File: src/rtl/interleaver_commutator_pkg.sv
// -----------------------------------------------------------------------------
// interleaver_commutator_pkg
// Shared geometry for the byte-wide convolutional interleaver.
//   NUM_BRANCHES_DEF : commutator positions (branch 0 is a zero-delay bypass)
//   DEPTH_M_DEF      : delay increment per branch, in bytes
//   DATA_W_DEF       : byte width
//   prime_count()    : bytes needed before every branch holds only real data
// -----------------------------------------------------------------------------
package interleaver_commutator_pkg;

    localparam int NUM_BRANCHES_DEF = 12;
    localparam int DEPTH_M_DEF      = 17;
    localparam int DATA_W_DEF       = 8;

    // The longest branch (NB-1)*M is filled once NB*(NB-1)*M bytes have been
    // accepted, because each branch is visited once every NB bytes.
    function automatic int prime_count(input int num_branches, input int depth_m);
        return num_branches * (num_branches - 1) * depth_m;
    endfunction

endpackage

File: src/rtl/interleaver_commutator_branch_out_mux.sv
// -----------------------------------------------------------------------------
// branch_out_mux
// Registered NUM_BRANCHES:1 byte mux. Select 0 takes the bypass byte; any
// other select takes that branch's data_out slice.
// Ports:
//   clk, reset   : clock, asynchronous active-high reset
//   vld          : stage-1 byte qualifier
//   sel          : stage-1 commutator position
//   sop          : stage-1 start-of-packet flag
//   bypass       : stage-1 byte (branch 0 path)
//   branch_dout  : all branch outputs, branch k at [k*DATA_W +: DATA_W]
//   out_valid, out_data, out_sop : registered interleaved stream
// -----------------------------------------------------------------------------
module branch_out_mux #(
    parameter int NUM_BRANCHES = 12,
    parameter int DATA_W       = 8,
    parameter int SEL_W        = 4
) (
    input  logic                           clk,
    input  logic                           reset,
    input  logic                           vld,
    input  logic [SEL_W-1:0]               sel,
    input  logic                           sop,
    input  logic [DATA_W-1:0]              bypass,
    input  logic [NUM_BRANCHES*DATA_W-1:0] branch_dout,
    output logic                           out_valid,
    output logic [DATA_W-1:0]              out_data,
    output logic                           out_sop
);

    logic [DATA_W-1:0] picked;
    logic              unused_slice0;

    // Branch 0 has no delay line, so its slice carries nothing meaningful.
    assign unused_slice0 = ^branch_dout[DATA_W-1:0];

    always_comb begin
        picked = bypass;
        for (int k = 1; k < NUM_BRANCHES; k++) begin
            if (sel == SEL_W'(k)) begin
                picked = branch_dout[k*DATA_W +: DATA_W];
            end
        end
    end

    // Sampled on the same edge the selected branch shifts, so the value taken
    // is the branch tail before the new byte pushes it out.
    always_ff @(posedge clk or posedge reset) begin
        if (reset) begin
            out_valid <= 1'b0;
            out_data  <= '0;
            out_sop   <= 1'b0;
        end else begin
            out_valid <= vld;
            out_sop   <= vld & sop;
            if (vld) begin
                out_data <= picked;
            end
        end
    end

endmodule

File: src/rtl/interleaver_commutator.sv
// -----------------------------------------------------------------------------
// interleaver_commutator
// Commutator sequencer for the convolutional interleaver. Each accepted byte
// is broadcast to the branch delay lines with exactly one branch shift enable,
// and the selected branch tail is muxed back as the interleaved stream.
// Ports:
//   clk, reset   : clock, asynchronous active-high reset
//   in_valid/in_data/in_sop : input byte stream
//   buf_en       : one-hot branch shift enable (bit 0 always 0)
//   buf_data     : byte broadcast to every branch data_in
//   branch_dout  : branch tails, branch k at [k*DATA_W +: DATA_W]
//   out_valid/out_data/out_sop : interleaved stream, two cycles after input
//   branch_sel   : current commutator position
//   primed       : every branch holds only real data
//   sync_err     : in_sop arrived off position 0 (commutator realigned)
// -----------------------------------------------------------------------------
module interleaver_commutator
    import interleaver_commutator_pkg::*;
#(
    parameter int NUM_BRANCHES = NUM_BRANCHES_DEF,
    parameter int DEPTH_M      = DEPTH_M_DEF,
    parameter int DATA_W       = DATA_W_DEF,
    localparam int SEL_W       = $clog2(NUM_BRANCHES)
) (
    input  logic                           clk,
    input  logic                           reset,
    input  logic                           in_valid,
    input  logic [DATA_W-1:0]              in_data,
    input  logic                           in_sop,
    output logic [NUM_BRANCHES-1:0]        buf_en,
    output logic [DATA_W-1:0]              buf_data,
    input  logic [NUM_BRANCHES*DATA_W-1:0] branch_dout,
    output logic                           out_valid,
    output logic [DATA_W-1:0]              out_data,
    output logic                           out_sop,
    output logic [SEL_W-1:0]               branch_sel,
    output logic                           primed,
    output logic                           sync_err
);

    localparam int PRIME = prime_count(NUM_BRANCHES, DEPTH_M);
    localparam int CNT_W = $clog2(PRIME + 1);

    logic             realign;
    logic [SEL_W-1:0] sel_now;
    logic [SEL_W-1:0] sel_p1;
    logic             vld_p1;
    logic             sop_p1;
    logic [CNT_W-1:0] prime_cnt;

    // A sync byte off position 0 is forced onto the bypass branch so the
    // packet start always lands at position 0.
    always_comb begin
        realign = in_valid && in_sop && (branch_sel != '0);
        sel_now = realign ? '0 : branch_sel;
    end

    // ---- stage 1: accept byte, advance commutator ----
    always_ff @(posedge clk or posedge reset) begin
        if (reset) begin
            vld_p1     <= 1'b0;
            sop_p1     <= 1'b0;
            sel_p1     <= '0;
            buf_data   <= '0;
            branch_sel <= '0;
            sync_err   <= 1'b0;
            prime_cnt  <= '0;
            primed     <= 1'b0;
        end else begin
            vld_p1   <= in_valid;
            sync_err <= realign;
            if (in_valid) begin
                buf_data   <= in_data;
                sop_p1     <= in_sop;
                sel_p1     <= sel_now;
                branch_sel <= (sel_now == SEL_W'(NUM_BRANCHES - 1)) ? '0
                                                                    : sel_now + SEL_W'(1);
                if (prime_cnt != CNT_W'(PRIME)) begin
                    prime_cnt <= prime_cnt + CNT_W'(1);
                end
                if (prime_cnt == CNT_W'(PRIME - 1)) begin
                    primed <= 1'b1;
                end
            end
        end
    end

    // ---- stage 2: shift enable to the selected branch, registered read-back ----
    always_comb begin
        buf_en = '0;
        for (int k = 1; k < NUM_BRANCHES; k++) begin
            if (vld_p1 && (sel_p1 == SEL_W'(k))) begin
                buf_en[k] = 1'b1;
            end
        end
    end

    branch_out_mux #(
        .NUM_BRANCHES (NUM_BRANCHES),
        .DATA_W       (DATA_W),
        .SEL_W        (SEL_W)
    ) u_branch_out_mux (
        .clk         (clk),
        .reset       (reset),
        .vld         (vld_p1),
        .sel         (sel_p1),
        .sop         (sop_p1),
        .bypass      (buf_data),
        .branch_dout (branch_dout),
        .out_valid   (out_valid),
        .out_data    (out_data),
        .out_sop     (out_sop)
    );

endmodule
File: config.mk
export PLATFORM = ihp-sg13g2
export DESIGN_NAME = interleaver_commutator
export DESIGN_NICKNAME = d
export VERILOG_FILES = /design/src/rtl/interleaver_commutator_pkg.sv /design/src/rtl/interleaver_commutator_branch_out_mux.sv /design/src/rtl/interleaver_commutator.sv
export SDC_FILE = /design/constraint.sdc
export NUM_CORES = 1
export LEC_CHECK = 0
export BUFFER_PORTS_ARGS = -buffer_cell sg13g2_buf_2
export CAP_MARGIN = 30
export CORE_MARGIN = 18
export CORE_UTILIZATION = 26
export CTS_CLUSTER_SIZE = 5
export DETAILED_ROUTE_END_ITERATION = 16
export GPL_TIMING_DRIVEN = 0
export PLACE_DENSITY = 0.48
export SETUP_SLACK_MARGIN = 0.15
export SLEW_MARGIN = 20
export SYNTH_ARGS = -nofsm -noshare
export SYNTH_HDL_FRONTEND = slang
export SYNTH_HIERARCHICAL = 1
export SYNTH_SLANG_ARGS = --single-unit
File: constraint.sdc
create_clock -name clk -period 2.5 [get_ports clk]
set_input_delay 0.375 -clock clk [delete_from_list [all_inputs] [get_ports clk]]
set_output_delay 0.375 -clock clk [all_outputs]
set_load 0.005 [all_outputs]
Yosys cells after proc, flatten, opt, wreduce, memory -nomap -nowiden:

Cells that the tools add are included.

* reductions and logical operators: 16
* bitwise gates (word level): 1
* $add $sub $neg: 2
* muxes and demuxes: 24
* eq/ne operators: 14

Operators by type and width (count)
* 2-to-1 mux 8 bit: 11
* equality test 4 bit (second input constant): 5
* equality test 4 x 3 -> 1 bit (second input constant): 4
* logical AND 1 bit: 13
* adder 12 x 1 -> 12 bit (second input constant): 1
* equality test 12 bit (second input constant): 1
* inequality test 12 bit (second input constant): 1
* 2-to-1 mux 1 bit: 11
* equality test 4 x 2 -> 1 bit (second input constant): 2
* 2-to-1 mux 4 bit: 2
* adder 4 x 1 -> 4 bit (second input constant): 1
* equality test 4 x 1 -> 1 bit (second input constant): 1
* AND reduction 2 bit: 2
* nonzero test 4 bit: 1
* bitwise AND 1 bit: 1

* word-level logic and storage cells: 68
* output and inout port bits: 36
* flip-flop bits (word level): 42
* bits of input ports: 108

Longest topological paths before layout:

Gate-level depths: netlist (run 1).

* word-level depth: 12
* depth in mapped cells: 8
* depth with buffers taken out: 5

Hierarchy:

Netlist (run 1), hierarchy kept.

By module, submodules not included
* branch_out_mux: instances 1, cells each 231, sequential area each 489.9 um^2, area an instance 2864.3 um^2
* interleaver_commutator: instances 1, cells each 132, sequential area each 1567.6 um^2, area an instance 2590.8 um^2

Least setup slack after synthesis (run 1):

OpenSTA, ideal clock, no wires.

* kind: register to register
* start point: reg sel_p1[0]
* end point: reg u_branch_out_mux.out_data[0]
* slack: 1417 ps
* data required time: 2375 ps
* path buffers: 2
* library setup time: 125 ps
* cell stages (with the launch flop): 8
* period minus slack after synthesis: 1083 ps
* arrival time: 958 ps
* path through: dfrbpq_1 -> buf_8 -> buf_16 -> mux2_1 -> a221oi_1 -> nor3_1 -> nor4_1 -> nor3_1

* word-level cells in the longest chain between the ends: 12

Ends and longest elaborated chain
* start, declared: line interleaver_commutator.sv:46 `logic [SEL_W-1:0] sel_p1;`
* start signal, assigned: line interleaver_commutator.sv:75 `sel_p1 <= sel_now;`
* equality test 4 x 1 -> 1 bit: line interleaver_commutator_branch_out_mux.sv:40 `if (sel == SEL_W'(k)) begin`
* 2-to-1 mux 8 bit (10 in a row): line interleaver_commutator_branch_out_mux.sv:40
* 2-to-1 mux 8 bit (*): line interleaver_commutator_branch_out_mux.sv:40
* end signal, assigned: line interleaver_commutator_branch_out_mux.sv:57 `out_data <= picked;`
* end, declared: line interleaver_commutator_branch_out_mux.sv:27 `output logic [DATA_W-1:0] out_data,`

Mark *: on every way between the ends. The rest lies on a longest branch, timed or not.
A chain may end at the register's enable or synchronous reset.

Worst setup path in the final report (run 1):

* start point: reg sel_p1[0]
* end point: reg u_branch_out_mux.out_data[6]

Same word-level chain as after synthesis.

==> metrics.cfg, run 1 <==
[run_status]
run_status=complete, no violations

[yosys]
synth_top_area_cell=sg13g2_dfrbpq_1
post_synth_main_area_contributors=sg13g2_dfrbpq_1 38%, sg13g2_a21oi_1 5.3%, sg13g2_mux2_1 5.3%
ys_seq_area_frac=0.377
ys_ff_latch=42
mappedNetlistArea_um2=5460
post_synth.cell_area_avg_um2=15.0
post_synth_num_cell_types=34
synthCells=363
synth_top_cell_area_share=0.377
synth-warning-count=4
synth_fp_nets=471

[floorplanning]
dieArea_um2=32700
fp.dieH_um=181
fp.dieW_um=181
placeableCoreArea_um2=20800
n_tap_cell=0
top_level_ports=144
num_rows=38
start_util=0.263

[critical_path]
worst_r2r_startpoint=sel_p1[0]
critical_path.cell_chain=buf_8 > buf_16 > buf_1 > buf_8 > buf_1 > buf_4 > buf_1 > nand3_1 > a21oi_1 > o21ai_1 > o21ai_1
setup.worst_path.class=reg -> reg
slowest_delay_ns=0.27
critical_path.slowest_cell=sg13g2_dfrbpq_1
setup.reg_to_reg.worst_slack_ns=0.53
timing.critical_path.to_type=flip-flop
timing.reg2reg.worst_path_depth=11
cp_data_arrival_time_ns=2.01
critical-path-top-cell-by-count=sg13g2_buf_1
crit_path_max_fanout=8
regToRegEndpoint=u_branch_out_mux/out_data[6]
worst_setup_path_start_kind=flip-flop
worstPathRequired_ns=2.54

[finish]
final.fill_count=1464
layout-drive-gt1-share=0.301
antenna_cells_inserted=0
areaGrowthSynthToFinish_pct=30.8
layout.cells.most_common_list=143 x sg13g2_buf_2, 42 x sg13g2_dfrbpq_1, 39 x sg13g2_buf_1, 32 x sg13g2_a21oi_1, 31 x sg13g2_o21ai_1
final_common_cell=sg13g2_buf_2
finalCoreUtilization=0.344
fin_nets=646

[clock_tree]
numCtsBuffers=9
setup_repair_bufs_after_cts=0
clock_tree_sinks=42
maximum_buffer_depth_of_the_clock_tree=2
cts_resized=0
cts_hold_buf=0
clockRootBuffer=sg13g2_buf_8
insertion_delay_ns=0.18
post_cts_clock_slew_at_the_launch_and_capture_registers_of_the_worst_setup_and_hold_paths_ns=0.03
htree_num_levels=3
cts_tree=done

[route]
number_of_routed_nets_with_antenna_violations=0
totalWireLength_um=17200
dr_wl_metal4_um=388
drt_pass1_iterations=4
metal3WireLength_um=7850
metal2_wire_length_um=8940
avgRoutedWirePerCell_um=31.7
drt-initial-drc-count=204
highest-signal-layer=Metal4
num_vias=3335
post-route-drc-count=0
avgViaCountPerCell=6.15

[global_route]
grt_overflow_total=0
global_route_wire_length_before_repair_um=25600
grt_max_degree=9
via_count_of_the_first_global_routing_pass=3456
grt_antenna_before_repair=0
grt_util_all_layers=0.0707

[power_and_ir_drop]
p_per_area_nw_per_um2=313
p_leak_nw=870
largest_vdd_supply_drop_uv=4340

[sta]
worst_slew_margin_rel=0.862
maxClockFrequency_ghz=0.509
clock-skew-final_ns=0.00572
final_max_slew_viol_count=0
number_of_max_fanout_violations_in_the_final_report=0
rsz_0062_raised_after_global_routing=false
worstMarginPinSlew_ns=0.347
period_needed_ns=1.97
final-hold-violation-count=0
post-route-period-util=0.786
setup_tns_ns=0
setup_viol=0

[run]
drv.max_cap_violation_count=0

[place]
post-dp-hpwl_um=14600
io_buffers=134
place.gp.congestion=0.556

[hold_path]
worst_hold_path.endpoint=prime_cnt[11]
min_delay_path_depth=1
holdCritPathClass=reg -> reg
min-delay-start=prime_cnt[11]

## cell usage after synthesis, drive strengths merged
cell type  number
a21o           10
a21oi          32
a221oi         11
a22oi          23
and2           10
and3            6
and4            1
buf            25
dfrbpq         42
inv            20
mux2           16
mux4            4
nand2          19
nand2b         15
nand3           7
nand3b          5
nand4           6
nor2           22
nor2b          12
nor3           17
nor4            4
o21ai          31
or2             9
or3             2
or4             1
tielo           1
xnor2           9
xor2            3
## cells by family (layout without fill, tap and decap cells)
family,Yosys count,in the layout,synth area share
other,1,1,0.00133
multiplexers,20,20,0.0812
AO/OA/AOI/OAI,107,107,0.203
flip-flops,42,42,0.377
buffers and inverters,45,224,0.0762
XOR/XNOR,12,12,0.0319
AND/OR/NAND/NOR,136,136,0.229
## area by class of cell
cell class | instances | area (um2) | area share
clock inverter | 6 | 32.7 | 0.00458
tie | 1 | 7.26 | 0.00102
clock buffer | 9 | 212 | 0.0298
inverter | 20 | 109 | 0.0153
buffer | 25 | 307 | 0.0430
multi-input combinational | 275 | 2980 | 0.417
sequential | 42 | 2060 | 0.288
timing repair buffer | 164 | 1430 | 0.201
## power by group
| part | switching [mW] | internal [mW] |
|---|---|---|
| logic | 0.291 | 0.311 |
| clock network | 0.196 | 0.272 |
| registers | 0.0831 | 1.08 |
| total | 0.570 | 1.66 |
## critical path, delay by kind of cell, from the launching register on
family / cells / cell delay [ns]
buf+inv: 7 / 1.18
compound gates: 3 / 0.26
flops: 1 / 0.27
simple gates: 1 / 0.12
## registers in the layout, indices dropped and copies added (netlist names), 4 cells and up
register,cells
buf_data,8
sel_p1,4
prime_cnt,12
branch_sel,4
u_branch_out_mux/out_data,8
## worst max-delay path by stage
stage                         start                            to  slack, ns
after floorplan               reset                 branch_sel[0]       1.36
after global routing      sel_p1[0]  u_branch_out_mux/out_data[6]       0.39
after CTS                 sel_p1[0]  u_branch_out_mux/out_data[6]       0.55
after detailed placement  sel_p1[0]  u_branch_out_mux/out_data[6]       0.56
final                     sel_p1[0]  u_branch_out_mux/out_data[6]       0.53
after global placement        reset                   buf_data[5]       1.03
## through the flow
step / cell area (um2) / hold WS, ns / total power, mW / setup slack (ns) / instances
after CTS: 7130 / 0.287 / 2.25 / 0.545 / 542
after global placement: 6670 / 0.267 / 1.74 / 1.03 / 497
after detailed placement: 6890 / 0.277 / 1.77 / 0.558 / 527
final: 7130 / 0.284 / 2.23 / 0.534 / 542
after floorplan: 5460 / 0.249 / 1.52 / 1.36 / 363
after global routing: 7130 / 0.297 / 2.35 / 0.388 / 542
## routing by layer
layer	up-vias	GRT usage
Metal5	-	0
Metal1	1696	-
Metal3	84	0.113
Metal4	0	0
Metal2	1555	0.177
(Power assumes the default switching activity.)
==> inputs of run 2 (changes only) <==
PLACE_DENSITY = 0.5   (was 0.48)
clock period = 1.74 ns   (was 2.5 ns; I/O delays follow)
==> run 2 against run 1 <==
Against the previous run: combinational power grew 45%; register-to-register slack lost 0.29 ns; sequential share of layout area shrank 0.099 points; utilization grew 0.15 points; sequential power grew 44%; largest cell class unchanged.
==> metrics.cfg, run 2 (synthesis results as in run 1) <==
[run_status]
run_status=complete, no violations

[critical_path]
setup.worst_path.class=reg -> reg
worstPathRequired_ns=1.80
setup.reg_to_reg.worst_slack_ns=0.25
cp_data_arrival_time_ns=1.55
crit_path_max_fanout=8
timing.critical_path.to_type=flip-flop
worst_setup_path_start_kind=flip-flop

[route]
drt_pass1_iterations=4
dr_wl_metal4_um=379
metal2_wire_length_um=9130
avgRoutedWirePerCell_um=31.6
totalWireLength_um=17100
post-route-drc-count=0
avgViaCountPerCell=6.17
metal3WireLength_um=7580
drt-initial-drc-count=194
number_of_routed_nets_with_antenna_violations=0
num_vias=3342

[floorplanning]
top_level_ports=144
placeableCoreArea_um2=20800
fp.dieW_um=181
num_rows=38
start_util=0.263
dieArea_um2=32700
n_tap_cell=0
fp.dieH_um=181

[power_and_ir_drop]
p_per_area_nw_per_um2=449
largest_vdd_supply_drop_uv=4280
fin_total_pwr_mw=3.21
p_leak_nw=885

[global_route]
via_count_of_the_first_global_routing_pass=3420
global_route_wire_length_before_repair_um=25100
grt_antenna_before_repair=0
grt_util_all_layers=0.0690
grt_overflow_total=0
grt_max_degree=9

[finish]
layout_top_registers=prime_cnt: 12 flops, buf_data: 8 flops, u_branch_out_mux/out_data: 8 flops
regMostFlops=prime_cnt
final-seq-area_um2=2060
final.fill_count=1402
final_common_cell=sg13g2_buf_2
multi_input_area_um2=2980
fin_nets=646
final_design_area_no_fill_um2=7170
layout-drive-gt1-share=0.321
largest_register_ffs=12
areaGrowthSynthToFinish_pct=31.3
antenna_cells_inserted=0
layout.cells.most_common_list=151 x sg13g2_buf_2, 41 x sg13g2_dfrbpq_1, 32 x sg13g2_a21oi_1, 31 x sg13g2_o21ai_1, 29 x sg13g2_buf_1

[sta]
clock-skew-final_ns=0.00539
finalHoldWorstSlack_ns=0.191
rsz_0062_raised_after_global_routing=true
maxClockFrequency_ghz=0.670
period_needed_ns=1.49
setup_viol=0
final_max_slew_viol_count=0
number_of_max_fanout_violations_in_the_final_report=0
final-hold-violation-count=0
setup_tns_ns=0
worst_slew_margin_rel=0.866
post-route-period-util=0.857
worstMarginPinSlew_ns=0.335

[clock_tree]
htree_num_levels=3
post_cts_clock_slew_at_the_launch_and_capture_registers_of_the_worst_setup_and_hold_paths_ns=0.03
maximum_buffer_depth_of_the_clock_tree=2
insertion_delay_ns=0.18
setup_repair_bufs_after_cts=0
clock_tree_sinks=42
cts_hold_buf=0
numCtsBuffers=9
clockRootBuffer=sg13g2_buf_8
cts_tree=done

[run]
drv.max_cap_violation_count=0

[hold_path]
holdCritPathClass=in -> reg

[place]
place.gp.congestion=0.526
post-dp-hpwl_um=14400
placed_area_um2=6890
io_buffers=134

## run 2: changes by cell type in the layout (fill, tap and decap cells not counted)
cell             change
sg13g2_buf_1        -10
sg13g2_buf_2         +8
sg13g2_buf_4         +2
sg13g2_dfrbpq_1      -1
sg13g2_dfrbpq_2      +1
## run 2: power breakdown
| group | switching, mW | internal [mW] |
|---|---|---|
| registers | 0.122 | 1.55 |
| logic | 0.419 | 0.455 |
| clock network | 0.278 | 0.391 |
## run 2: layer usage
| layer | track usage | share of wire | vias up |
|---|---|---|---|
| Metal5 | 0 | 0.0022 | - |
| Metal3 | 0.111 | 0.44 | 84 |
| Metal4 | 0 | 0.022 | 2 |
| Metal2 | 0.173 | 0.53 | 1562 |
| Metal1 | - | - | 1694 |
## run 2: final cells by class
class                           instances  share of cell area
Sequential cell                        42               0.287
Inverter                               20              0.0152
Tie cell                                1             0.00101
Clock buffer                            9              0.0296
Buffer                                 25              0.0428
Timing Repair Buffer                  164               0.204
Clock inverter                          6             0.00456
Multi-Input combinational cell        275               0.415
## run 2: what timing repair did
item | CTS | global route
hold endpoints to repair | 0 | 0
resized for setup | 6 | 7
endpoints found under the setup margin | 8 | 8
## run 2: critical path: stages (launching register included)
cell             delay [ns]
sg13g2_dfrbpq_1        0.26
sg13g2_buf_8           0.13
sg13g2_buf_2           0.10
sg13g2_buf_1           0.17
sg13g2_buf_2           0.14
sg13g2_buf_1           0.20
sg13g2_a221oi_1        0.12
sg13g2_nor4_1          0.19
sg13g2_nor3_1          0.08
## run 2: worst paths after layout
kind                               start                           end  cells past startpoint
max in group asynchronous          reset                 prime_cnt[10]                      5
hold / removal                  in_valid                        vld_p1                      1
hold reg to reg            prime_cnt[11]                 prime_cnt[11]                      1
setup reg to reg               sel_p1[1]  u_branch_out_mux/out_data[0]                      8
min in group asynchronous          reset      u_branch_out_mux/out_sop                      2
setup / recovery               sel_p1[1]  u_branch_out_mux/out_data[0]                      8
## run 2: through the flow
step	std cells	setup slack (ns)	utilization
floorplan	363	0.657	-
finish	542	0.248	0.345
global placement	497	0.373	0.321
detailed placement	527	-0.173	0.332
CTS	542	0.180	0.344
global route	542	0.131	0.345
==> inputs of run 3 (changes only) <==
PLACE_DENSITY = 0.59   (was 0.5)
==> run 3 against run 2 <==
Against the previous run: non-clock buffer count unchanged; via count is 0.48% higher; sequential power about the same; utilization about the same; critical path depth stayed put; fmax is 0.67% lower; combinational power hardly changed; critical path type unchanged; critical endpoint unchanged; highest routed layer is now Metal4.
==> metrics.cfg, run 3 (synthesis results as in run 1) <==
[place]
pre_cts_ws_ns=-0.141
io_buffers=134
post-dp-hpwl_um=14600
place.gp.congestion=0.535

[power_and_ir_drop]
power.share.sequential=0.522
p_sw_mw=0.802
largest_vdd_supply_drop_uv=4970
share_clk_of_total_power=0.205
p_leak_nw=882
comb_power_share=0.273
swShare=0.251
intPower_mw=2.40
p_per_area_nw_per_um2=446

[global_route]
via_count_of_the_first_global_routing_pass=3544
global_route_wire_length_before_repair_um=25300
grt_overflow_total=0
grt_max_degree=9
grt_util_all_layers=0.0697
grt_antenna_before_repair=0

[floorplanning]
start_util=0.263
fp.dieH_um=181
fp.dieW_um=181
top_level_ports=144
dieArea_um2=32700
n_tap_cell=0
num_rows=38
placeableCoreArea_um2=20800

[route]
avgRoutedWirePerCell_um=31.7
drt-initial-drc-count=262
avgViaCountPerCell=6.20
drt_pass1_iterations=4
post-route-drc-count=0
number_of_routed_nets_with_antenna_violations=0
num_vias=3358
totalWireLength_um=17200

[finish]
final-seq-area_um2=2060
multi_input_area_um2=2980
layout_top_registers=prime_cnt: 12 flops, buf_data: 8 flops, u_branch_out_mux/out_data: 8 flops
layout-drive-gt1-share=0.325
final_common_cell=sg13g2_buf_2
areaGrowthSynthToFinish_pct=31.5
fin_nets=646
antenna_cells_inserted=0
final.fill_count=1402
largest_register_ffs=12
layout.cells.most_common_list=152 x sg13g2_buf_2, 41 x sg13g2_dfrbpq_1, 32 x sg13g2_a21oi_1, 31 x sg13g2_o21ai_1, 27 x sg13g2_buf_1
regMostFlops=prime_cnt

[clock_tree]
numCtsBuffers=9
insertion_delay_ns=0.17
clock_tree_sinks=42
clockRootBuffer=sg13g2_buf_8
setup_repair_bufs_after_cts=0
post_cts_clock_slew_at_the_launch_and_capture_registers_of_the_worst_setup_and_hold_paths_ns=0.03
maximum_buffer_depth_of_the_clock_tree=2
cts_tree=done
htree_num_levels=3

[hold_path]
holdCritPathClass=in -> reg

[critical_path]
critPathCapture=u_branch_out_mux/out_data[0]
worst_setup_path_start_kind=flip-flop
slowest_delay_ns=0.25
crit_path_max_fanout=8
setup.worst_path.class=reg -> reg
timing.reg2reg.worst_path_depth=8
setup.reg_to_reg.worst_slack_ns=0.24
critical_path.slowest_cell=sg13g2_dfrbpq_1
critPathBufInv=5
cp_data_arrival_time_ns=1.55
worstPathRequired_ns=1.79
worst_r2r_startpoint=sel_p1[1]
critical_path.top_delay_family=buffers and inverters
critical_path.cell_chain=buf_8 > buf_2 > buf_1 > buf_2 > buf_1 > a221oi_1 > nor4_1 > nor3_1
timing.critical_path.to_type=flip-flop
startpoint=sel_p1[1]
regToRegEndpoint=u_branch_out_mux/out_data[0]
cp.depth=8

[sta]
post-route-period-util=0.863
setup_tns_ns=0
worstMarginPinSlew_ns=0.349
period_needed_ns=1.50
clock-skew-final_ns=0.00202
worst_slew_margin_rel=0.861
final-hold-violation-count=0
rsz_0062_raised_after_global_routing=true
maxClockFrequency_ghz=0.666
final_max_slew_viol_count=0
setup_viol=0
postLayoutSetupSlackWorst_ns=0.238
number_of_max_fanout_violations_in_the_final_report=0

[run_status]
run_status=complete, no violations

[run]
drv.max_cap_violation_count=0

## run 3: per-stage QoR
| step | hold slack (ns) | total power [mW] | cell area (um2) | util | std cells |
|---|---|---|---|---|---|
| 3_3_place_gp | 0.272 | 2.49 | 6670 | 0.321 | 497 |
| 6_report | 0.204 | 3.20 | 7170 | 0.346 | 542 |
| 5_1_grt | 0.189 | 3.38 | 7170 | 0.346 | 542 |
| 4_1_cts | 0.188 | 3.22 | 7150 | 0.344 | 542 |
| 2_1_floorplan | 0.249 | 2.18 | 5460 | - | 363 |
| 3_5_place_dp | 0.280 | 2.54 | 6890 | 0.332 | 527 |
## run 3: routing by layer
metal | track usage | wire [um] | part of all wire
Metal2 | 0.167 | 8560 | 0.50
Metal3 | 0.114 | 7840 | 0.46
Metal4 | 0.00383 | 787 | 0.046
Metal5 | 0 | 0 | 0
## run 3: what timing repair did
item | in CTS | in global routing
hold endpoints to repair | 0 | 0
gates resized for setup | 6 | 10
endpoints found under the setup margin | 8 | 8
hold buffers | 0 | 0
## run 3: area by class of cell
class	instances	area share
multi-input cells	275	0.415
flip-flops and latches	42	0.287
repair buffers	164	0.205
plain buffers	25	0.0427
clock buffers	9	0.0296
inverters	20	0.0152
clock inverters	6	0.00455
tie cells	1	0.00101
## run 3: power by group through the flow
| stage | Sequential (mW) | Combinational (mW) | Clock (mW) |
|---|---|---|---|
| finish | 1.67 | 0.874 | 0.656 |
| global route | 1.69 | 0.971 | 0.717 |
| CTS | 1.67 | 0.870 | 0.675 |
| detailed placement | 1.68 | 0.861 | 0 |
| global placement | 1.69 | 0.808 | 0 |
| floorplan | 1.66 | 0.518 | 0 |
## run 3: worst min path at each step
stage | startpoint | endpoint | slack, ns | depth (start not counted)
6_report | in_valid | vld_p1 | 0.20 | 1
2_1_floorplan | vld_p1 | u_branch_out_mux/out_valid | 0.25 | 0
5_1_grt | in_valid | vld_p1 | 0.19 | 1
3_5_place_dp | primed | primed | 0.28 | 1
4_1_cts | in_valid | vld_p1 | 0.19 | 1
3_3_place_gp | prime_cnt[11] | prime_cnt[11] | 0.27 | 1
